### config.mk
export PLATFORM = ihp-sg13g2
export DESIGN_NAME = register_file_32x32
export DESIGN_NICKNAME = d
export VERILOG_FILES = /design/src/rtl/register_file_32x32.sv
export SDC_FILE = /design/constraint.sdc
export NUM_CORES = 2
export LEC_CHECK = 0
export BUFFER_PORTS_ARGS = -buffer_cell sg13g2_buf_2
export CAP_MARGIN = 25
export CORE_ASPECT_RATIO = 1.5
export CORE_MARGIN = 18
export CORE_UTILIZATION = 40
export DETAILED_ROUTE_END_ITERATION = 8
export GPL_TIMING_DRIVEN = 0
export PLACE_DENSITY_LB_ADDON = 0.3
export SYNTH_ARGS = -nofsm -noshare
export SYNTH_HDL_FRONTEND = slang
export SYNTH_SLANG_ARGS = --single-unit
### constraint.sdc
create_clock -name CLK -period 1.1 [get_ports CLK]
set_input_delay 0.165 -clock CLK [delete_from_list [all_inputs] [get_ports CLK]]
set_output_delay 0.165 -clock CLK [all_outputs]
set_load 0.005 [all_outputs]
### src/rtl/register_file_32x32.sv
// 32x32 register file: two registered read ports, one write port, r0 hardwired to zero.
// Optional same-edge write-to-read forwarding when REGFILE_WRITE_BYPASS_EN is defined.
module register_file_32x32 #(
  parameter int unsigned DATA_WIDTH = 32,
  parameter int unsigned ADDR_WIDTH = 5,
  parameter int unsigned REG_COUNT  = 32
) (
  input  logic                  CLK,
  input  logic                  RST,
  input  logic                  READ,
  input  logic                  WRITE,
  input  logic [ADDR_WIDTH-1:0] ADDR_R1,
  input  logic [ADDR_WIDTH-1:0] ADDR_R2,
  input  logic [ADDR_WIDTH-1:0] ADDR_W,
  input  logic [DATA_WIDTH-1:0] DATA_W,
  output logic [DATA_WIDTH-1:0] DATA_R1,
  output logic [DATA_WIDTH-1:0] DATA_R2
);

  logic [DATA_WIDTH-1:0] regQ [REG_COUNT];
  logic [DATA_WIDTH-1:0] dataR1Q, dataR2Q;
  logic [DATA_WIDTH-1:0] readR1, readR2;
  logic                  writeEn;

  // Writes to index 0 are dropped so r0 can never leave zero.
  assign writeEn = WRITE && (ADDR_W != '0);

  always_comb begin
    readR1 = '0;
    readR2 = '0;
    if (ADDR_R1 != '0) readR1 = regQ[ADDR_R1];
    if (ADDR_R2 != '0) readR2 = regQ[ADDR_R2];
`ifdef REGFILE_WRITE_BYPASS_EN
    if (writeEn && (ADDR_R1 == ADDR_W)) readR1 = DATA_W;
    if (writeEn && (ADDR_R2 == ADDR_W)) readR2 = DATA_W;
`endif
  end

  always_ff @(posedge CLK or negedge RST) begin
    if (!RST) begin
      for (int i = 0; i < int'(REG_COUNT); i++) regQ[i] <= '0;
    end else if (writeEn) begin
      regQ[ADDR_W] <= DATA_W;
    end
  end

  // Outputs hold while READ is low so ALU operands stay stable across a multi-cycle op.
  always_ff @(posedge CLK or negedge RST) begin
    if (!RST) begin
      dataR1Q <= '0;
      dataR2Q <= '0;
    end else if (READ) begin
      dataR1Q <= readR1;
      dataR2Q <= readR2;
    end
  end

  assign DATA_R1 = dataR1Q;
  assign DATA_R2 = dataR2Q;

endmodule
### ihp-sg13g2_excerpts/config.mk
# From ihp-sg13g2/config.mk (excerpt)
# The design's config.mk overrides what is set with ?=.
export DONT_USE_CELLS += \
sg13g2_lgcp_1 \
sg13g2_sighold \
sg13g2_slgcp_1 \
sg13g2_dfrbp_2
export IO_PLACER_V ?= Metal2
export IO_PLACER_H ?= Metal3
export CORE_MARGIN ?= 17.5
export PLACE_DENSITY ?= 0.65
export MIN_ROUTING_LAYER    ?= Metal2
export MAX_ROUTING_LAYER    ?= Metal5
### ihp-sg13g2_excerpts/tech.lef
# From ihp-sg13g2/lef/sg13g2_tech.lef (excerpt)
LAYER Metal2
  TYPE ROUTING ;
  DIRECTION VERTICAL ;
  PITCH 0.48 ;
  WIDTH 0.20 ;
END Metal2
LAYER Metal3
  TYPE ROUTING ;
  DIRECTION HORIZONTAL ;
  PITCH 0.42 ;
  WIDTH 0.20 ;
END Metal3
LAYER Metal4
  TYPE ROUTING ;
  DIRECTION VERTICAL ;
  PITCH 0.48 ;
  WIDTH 0.20 ;
END Metal4
LAYER Metal5
  TYPE ROUTING ;
  DIRECTION HORIZONTAL ;
  PITCH 0.42 ;
  WIDTH 0.20 ;
END Metal5
# From ihp-sg13g2/lef/sg13g2_stdcell.lef (excerpt)
SITE CoreSite
  CLASS CORE ;
  SIZE 0.48 BY 3.78 ;
END CoreSite
### ihp-sg13g2_excerpts/setRC.tcl
# From ihp-sg13g2/setRC.tcl (excerpt)
# kohm/um and pF/um, for estimates until the routed wires are extracted.
set_layer_rc -layer Metal2 -resistance 2.53519E-03 -capacitance 1.69121E-04
set_layer_rc -layer Metal3 -resistance 1.54329E-03 -capacitance 1.82832E-04
set_layer_rc -layer Metal4 -resistance 6.31424E-04 -capacitance 1.66454E-04
set_layer_rc -layer Metal5 -resistance 6.84051E-04 -capacitance 8.57431E-05
set_wire_rc -signal -resistance 2.07259E-03 -capacitance 1.73072E-04
set_wire_rc -clock -resistance 2.48603E-03 -capacitance 1.44812E-04
### ihp-sg13g2_excerpts/cells.lib
/* Parts of the Liberty data used for synthesis and timing (excerpt, values as in the source).
   Cells: for some kinds of gate, the type with the most instances after synthesis. It also covers
   part of the worst setup path after layout. Delay tables are given for some arcs of that path, cut
   to the rows and columns near its slews and loads. Where several tables fit an arc's edges, the
   slowest sets its delay; tables that set no delay on this path are left out. Other cells,
   attributes and tables are omitted. */
/* ihp-sg13g2/lib/sg13g2_stdcell_typ_1p20V_25C.lib */
library (sg13g2_stdcell_typ_1p20V_25C) {
  delay_model : table_lookup;
  capacitive_load_unit (1,pf);
  leakage_power_unit : "1pW";
  time_unit : "1ns";
  voltage_unit : "1V";
  nom_temperature : 25;
  nom_voltage : 1.2;
  operating_conditions (sg13g2_stdcell_typ_1p20V_25C) {
    process : 1;
    temperature : 25;
    voltage : 1.2;
  }
  lu_table_template (TIMING_DELAY_7x7ds1) {
    variable_1 : input_net_transition;
    variable_2 : total_output_net_capacitance;
  }
  cell (sg13g2_a22oi_1) {
    area : 10.8486;
    cell_leakage_power : 138.865;
    pin (Y) {
      direction : "output";
      function : "!((A1*A2)+(B1*B2))";
      max_capacitance : 0.3;
    }
    pin (A1) {
      direction : "input";
      capacitance : 0.00310361;
    }
    pin (A2) {
      direction : "input";
      capacitance : 0.00309569;
    }
    pin (B1) {
      direction : "input";
      capacitance : 0.00303787;
    }
    pin (B2) {
      direction : "input";
      capacitance : 0.00301539;
    }
  }
  cell (sg13g2_buf_16) {
    area : 45.36;
    pin (X) {
      direction : "output";
      function : "A";
      max_capacitance : 4.8;
      timing () {
        related_pin : "A";
        timing_sense : positive_unate;
        timing_type : combinational;
        cell_rise (TIMING_DELAY_7x7ds1) {
          index_1 ("0.0186, 0.0966, 0.174");
          index_2 ("0.001, 0.3744");
          values ( \
            "0.0559696, 0.129942", \
            "0.09361, 0.168776", \
            "0.118026, 0.195208" \
          );
        }
      }
    }
    pin (A) {
      direction : "input";
      capacitance : 0.0170499;
    }
  }
  cell (sg13g2_buf_8) {
    area : 23.5872;
    cell_leakage_power : 692.69;
    pin (X) {
      direction : "output";
      function : "A";
      max_capacitance : 2.4;
    }
    pin (A) {
      direction : "input";
      capacitance : 0.00856578;
    }
  }
  cell (sg13g2_dfrbpq_1) {
    area : 48.9888;
    cell_leakage_power : 510.516;
    pin (Q) {
      direction : "output";
      function : "IQ";
      max_capacitance : 0.3;
    }
    pin (CLK) {
      direction : "input";
      capacitance : 0.00276968;
    }
    pin (D) {
      direction : "input";
      capacitance : 0.00141962;
    }
    pin (RESET_B) {
      direction : "input";
      capacitance : 0.00508666;
    }
    ff (IQ,IQN) {
      clear : "RESET_B'";
      clocked_on : "CLK";
      next_state : "D";
    }
  }
  cell (sg13g2_mux2_1) {
    area : 18.144;
    cell_leakage_power : 246.339;
    pin (X) {
      direction : "output";
      function : "(!S*A0)+(S*A1)";
      max_capacitance : 0.3;
    }
    pin (A0) {
      direction : "input";
      capacitance : 0.00278055;
    }
    pin (A1) {
      direction : "input";
      capacitance : 0.00288461;
    }
    pin (S) {
      direction : "input";
      capacitance : 0.00505031;
    }
  }
  cell (sg13g2_mux4_1) {
    area : 38.1024;
    pin (X) {
      direction : "output";
      function : "(A0*(!S0*!S1))+(A1*(S0*!S1))+(A2*(!S0*S1))+(A3*(S0*S1))";
      max_capacitance : 0.3;
      timing () {
        related_pin : "S1";
        timing_sense : negative_unate;
        timing_type : combinational;
        when : "(A1 * !A3 * S0)";
        cell_fall (TIMING_DELAY_7x7ds1) {
          index_1 ("0.0966, 0.174, 0.3294");
          index_2 ("0.001, 0.0234");
          values ( \
            "0.141587, 0.220567", \
            "0.163688, 0.241839", \
            "0.193455, 0.271671" \
          );
        }
      }
    }
    pin (A0) {
      direction : "input";
      capacitance : 0.0027824;
    }
    pin (A1) {
      direction : "input";
      capacitance : 0.00275974;
    }
    pin (A2) {
      direction : "input";
      capacitance : 0.00278105;
    }
    pin (A3) {
      direction : "input";
      capacitance : 0.00284281;
    }
    pin (S0) {
      direction : "input";
      capacitance : 0.00824878;
    }
    pin (S1) {
      direction : "input";
      capacitance : 0.00501805;
    }
  }
  cell (sg13g2_nor3_1) {
    area : 9.072;
    pin (Y) {
      direction : "output";
      function : "!(A+B+C)";
      max_capacitance : 0.3;
      timing () {
        related_pin : "C";
        timing_sense : negative_unate;
        timing_type : combinational;
        cell_rise (TIMING_DELAY_7x7ds1) {
          index_1 ("0.0186, 0.0966");
          index_2 ("0.001, 0.0234");
          values ( \
            "0.05497, 0.255903", \
            "0.079928, 0.28532" \
          );
        }
      }
    }
    pin (A) {
      direction : "input";
      capacitance : 0.00301098;
    }
    pin (B) {
      direction : "input";
      capacitance : 0.00302226;
    }
    pin (C) {
      direction : "input";
      capacitance : 0.00289876;
    }
  }
  cell (sg13g2_o21ai_1) {
    area : 9.072;
    pin (Y) {
      direction : "output";
      function : "!((A1+A2)*B1)";
      max_capacitance : 0.3;
      timing () {
        related_pin : "A2";
        timing_sense : negative_unate;
        timing_type : combinational;
        cell_rise (TIMING_DELAY_7x7ds1) {
          index_1 ("0.0186, 0.0966, 0.174");
          index_2 ("0.0234, 0.039, 0.0648, 0.108");
          values ( \
            "0.216364, 0.323736, 0.501108, 0.797254", \
            "0.251992, 0.359716, 0.537206, 0.834034", \
            "0.286795, 0.394957, 0.572486, 0.869307" \
          );
        }
      }
    }
    pin (A1) {
      direction : "input";
      capacitance : 0.00337155;
    }
    pin (A2) {
      direction : "input";
      capacitance : 0.0033406;
    }
    pin (B1) {
      direction : "input";
      capacitance : 0.00320963;
    }
  }
}
# ---- The excerpt's cells in the synthesized netlist
# lib_cell count total_area_um2
set synth_cells_by_type {}
lappend synth_cells_by_type {mux2_1 1112 20176.1}
lappend synth_cells_by_type {dfrbpq_1 1056 51732.2}
lappend synth_cells_by_type {mux4_1 450 17146.1}
lappend synth_cells_by_type {buf_8 161 3797.5}
lappend synth_cells_by_type {a22oi_1 132 1432.0}
lappend synth_cells_by_type {o21ai_1 111 1007.0}
lappend synth_cells_by_type {nor3_1 33 299.4}
lappend synth_cells_by_type {buf_16 8 362.9}
lappend synth_cells_by_type {{types not in the excerpt (28)} 828 7968.8}
lappend synth_cells_by_type {{all cells} 3891 103922.0}

# ---- Cell delays on the worst setup path of the routed design
# With extracted wires. A load is pins plus wire; the timer also models wire resistance, so a delay can differ from the table's value at that load.
dict set report layout_launch {
  path_kind {input port to flip-flop}
  input_arrival_ns 0.1650
}
# lib_cell arc edges input_wire_delay_ns input_transition_ns load_pF arc_delay_ns
set layout_arcs {}
lappend layout_arcs {buf_16 {A to X} {rise to rise} 0.0003 0.0006 0.0696 0.0597}
lappend layout_arcs {buf_16 {A to X} {rise to rise} 0.0020 0.0294 0.0288 0.0666}
lappend layout_arcs {buf_16 {A to X} {rise to rise} 0.0007 0.0214 0.0828 0.0727}
lappend layout_arcs {buf_2 {A to X} {rise to rise} 0.0020 0.0334 0.0711 0.1649}
lappend layout_arcs {buf_2 {A to X} {rise to rise} 0.0017 0.1512 0.1222 0.2840}
lappend layout_arcs {mux4_1 {S1 to X} {rise to fall} 0.0062 0.2544 0.0086 0.2056}
lappend layout_arcs {nor3_1 {C to Y} {fall to rise} 0.0001 0.0560 0.0164 0.2068}
lappend layout_arcs {nor4_1 {A to Y} {rise to fall} 0.0004 0.2360 0.0039 0.1095}
lappend layout_arcs {o21ai_1 {A2 to Y} {fall to rise} 0.0000 0.0811 0.0448 0.3916}
lappend layout_arcs {o21ai_1 {B1 to Y} {rise to fall} 0.0023 0.4600 0.0026 0.0987}
dict set report layout_path_end {
  arrival_time_ns 1.8410
  required_ns 1.3944
  setup_slack_ns -0.4466
}

==> results.md <==
* Status: finished, violations left
* Failing checks: max-fanout violations, negative setup slack
* Hold Slack at 151 ps
* Number of library cell types mapped by synthesis at 36
* Hold_sp: ADDR_R2[3]
* End-of-flow core utilization at 0.500
* Number of failing setup endpoints in the final timing report at 555
* First-pass DRT Iterations at 5
* Final standard cell area without fillers at 129000 um^2
* Maximum clock insertion buffer count at 4
* CP Launch Type: primary input
* Internal reg-to-reg setup slack at -390 ps
* Cell Rows at 164
* PwrDens at 953 nW/um^2
* Detail Route Antenna Nets at 0
* Number of global-route vias before repair at 42733
* Number of sinks handled by clock tree synthesis at 1056
* Critical path type: in -> reg
* Starting utilization of the core area at 0.403
* Port Buffer Count at 70
* Yosys synthesis warning count at 1
* Overall power of the completed layout at 123 mW
* Remaining design rule violation count at 0
* Routed length per instance at 83.9 um
* Chip Height at 660 um
* Remaining Overflow, GRT at 0
* Worst relative slew slack at 0.758
* Sequential-to-total area share from yosys stat at 0.498
* Metal2 track utilization from global routing at 0.378
* TritonCTS clock tree: built
* Maximum frequency from static timing analysis at 647 MHz
* Register bit total from synthesis at 1056
* Max Fanout on Critical Path at 8
* Critical R2R Capture: DATA_R2[15]$_DFFE_PN0P_
* RSZ-0062 raised after global routing: yes
* Area of the mapped netlist at 104000 um^2
* Vias per std cell at 9.23
* Nature of the critical path endpoint: flip-flop
* Min Tclk post-route at 1550 ps
* Post-Syn Area per Cell at 26.7 um^2
* DR WL Metal4 at 77.4 mm
* Number of placed I/O pins at 115
* Slew at the pin closest to its max-slew limit at 607 ps
* Number of buffers created by CTS at 181
* Estimated wirelength of the detail-placed design at 328 mm
* Synthesis-to-layout area growth at 23.9%
* Leak Pwr at 9380 nW
* Hold violation total from the final report at 0
* Total vias in the final route at 46233
* Count of final max-slew check failures at 0
* Worst setup margin at -447 ps
* Required time at the worst-slack endpoint at 1390 ps
* Total global-route track usage at 0.176
* Antenna violations before repair at 6
* R2R cell count at 6
* Global-route wire length before repair at 526 mm
* Hold Path Sink: DATA_R2[22]$_DFFE_PN0P_
* Nets at 5059
* Tap cell instance count at 0
* Drt initial violations at 6115
* Setup TNS at -30220 ps
* GR Util Metal3 at 0.250
* IR Drop Worst-Case VDD at 20900 uV
* H-tree level count at 5
* Clock latency on the worst-skew pair at 440 ps
* Syn Inst Count at 3891
* Critical R2R Launch: regQ[783]$_DFFE_PN0P_
* Clock Tree Root: buf_16
* Busiest layer in global routing: Metal2
* Arr. time, crit path at 1840 ps
* Fraction of layout cells with a size suffix above 1 at 0.252
* Cell Area, Placed at 109000 um^2
* Worst hold path stage count at 5
* Final critical-path share of the clock period at 1.41
* Net Count, Synth at 3942
* Register clock-pin slew on the reported worst setup and hold paths at 20 ps
* Detailed Route WL at 420 mm
* Count of maximum capacitance violations at 0
* Area of the die at 299000 um^2
* Die outline width at 452 um
* Total routed wire length on the Metal2 layer at 173 mm
* Max-fanout violation count at 1
* DR WL Metal3 at 164 mm
* Final Skew at 20.1 ps
* Worst Hold Class: in -> reg
* Metal4 track demand over resource at 0.0919
* Final estimated routing congestion in global placement at 0.553
* Maximum number of pins on one net before global-route repair at 17
* Floorplan core area at 258000 um^2
power breakdown:
part           switching, mW  internal, mW
Combinational           8.85          10.6
Clock                   13.0          24.5
Sequential              4.05          61.8
per-layer routing:
layer,part of all wire,up-vias
Metal3,0.39,3958
Metal1,-,18457
Metal4,0.18,377
Metal5,0.014,-
Metal2,0.41,23441
logic make-up (layout without fill, tap and decap cells):
kind of cell,Yosys count,in the layout,share of synthesized area
multiplexers,1562,1562,0.359
other,0,1,0
buffers and inverters,511,1630,0.0717
AO/OA/AOI/OAI,393,393,0.0416
flip-flops,1056,1056,0.498
AND/OR/NAND/NOR,369,369,0.0298
flip-flops by register name, indices dropped and copies added (netlist names):
name and count:
DATA_R1 32, DATA_R2 32, regQ 992
cell usage after synthesis:
cell type | count | area [um^2]
a21oi_2 | 1 | 14.5
nor4_1 | 14 | 152
buf_2 | 74 | 671
nor4_2 | 1 | 21.8
nor3_1 | 33 | 299
nand3b_1 | 5 | 63.5
o21ai_1 | 111 | 1010
nand2_2 | 3 | 32.7
and2_1 | 2 | 18.1
nand2b_1 | 40 | 363
inv_4 | 1 | 10.9
a221oi_1 | 87 | 1260
and3_1 | 4 | 50.8
mux4_1 | 450 | 17100
nor2_2 | 5 | 54.4
nor2b_1 | 16 | 145
a22oi_1 | 132 | 1430
or2_1 | 8 | 72.6
nor2_1 | 109 | 791
buf_4 | 98 | 1420
nand2_1 | 97 | 704
inv_2 | 1 | 7.26
or3_1 | 3 | 38.1
buf_1 | 144 | 1050
inv_1 | 24 | 131
nand3_1 | 21 | 191
nand2b_2 | 2 | 29.0
mux2_1 | 1112 | 20200
buf_8 | 161 | 3800
dfrbpq_1 | 1056 | 51700
nand4_1 | 4 | 43.5
buf_16 | 8 | 363
nor2b_2 | 1 | 12.7
a21oi_1 | 50 | 454
a21o_1 | 12 | 152
or4_1 | 1 | 14.5
area by class of cell:
type / count / area [um^2]
Fill cell: 13174 / 129000
Sequential cell: 1056 / 52000
Multi-Input combinational cell: 2324 / 45200
Timing Repair Buffer: 941 / 14000
Buffer: 478 / 9060
Clock buffer: 185 / 8390
Inverter: 26 / 176
Antenna cell: 1 / 5.44
cells in the final DEF (no fill, tap or decap), types with 19 or more instances in the layout:
master,netlist,final
a21oi_1,50,41
dlygate4sd3_1,0,33
buf_8,161,239
buf_16,8,368
buf_1,144,533
dfrbpq_2,0,132
nand2_1,97,83
a22oi_1,132,132
nor2_1,109,98
inv_1,24,19
o21ai_1,111,111
buf_2,74,274
mux4_1,450,450
nand2b_1,40,39
dfrbpq_1,1056,924
a221oi_1,87,87
nand3_1,21,21
mux2_1,1112,1106
buf_4,98,157
worst max-delay path, cell delays in order:
cell and delay [ps]:
buf_16 60, buf_16 70, buf_16 70, buf_2 160, buf_2 280, mux4_1 210, nor3_1 210, nor4_1 110
o21ai_1 390, o21ai_1 100
worst max-delay path by stage:
stage / start / to / slack (ps) / cells past startpoint
floorplan: ADDR_R1[2] / DATA_R1[20]$_DFFE_PN0P_ / -10 / 8
global placement: RST / regQ[80]$_DFFE_PN0P_ / -13540 / 1
detailed placement: ADDR_R1[2] / DATA_R1[17]$_DFFE_PN0P_ / -3390 / 13
CTS: regQ[783]$_DFFE_PN0P_ / DATA_R2[15]$_DFFE_PN0P_ / -370 / 6
global route: regQ[783]$_DFFE_PN0P_ / DATA_R2[15]$_DFFE_PN0P_ / -430 / 6
finish: ADDR_R1[0] / DATA_R1[9]$_DFFE_PN0P_ / -450 / 10
timing repair:
action	4_1_cts	5_1_grt
pin swaps	157	135
endpoints found under the hold margin	90	0
resized for setup	967	285
setup endpoints to repair	1613	406
hold buffers	33	0
setup buffers	173	96
per-stage QoR:
stage,instances,setup slack (ps)
4_1_cts,4928,-374
3_3_place_gp,3961,-13540
6_report,5011,-447
3_5_place_dp,4540,-3390
2_1_floorplan,3891,-11.9
5_1_grt,5010,-429
Power figures use the tool's default switching activity.
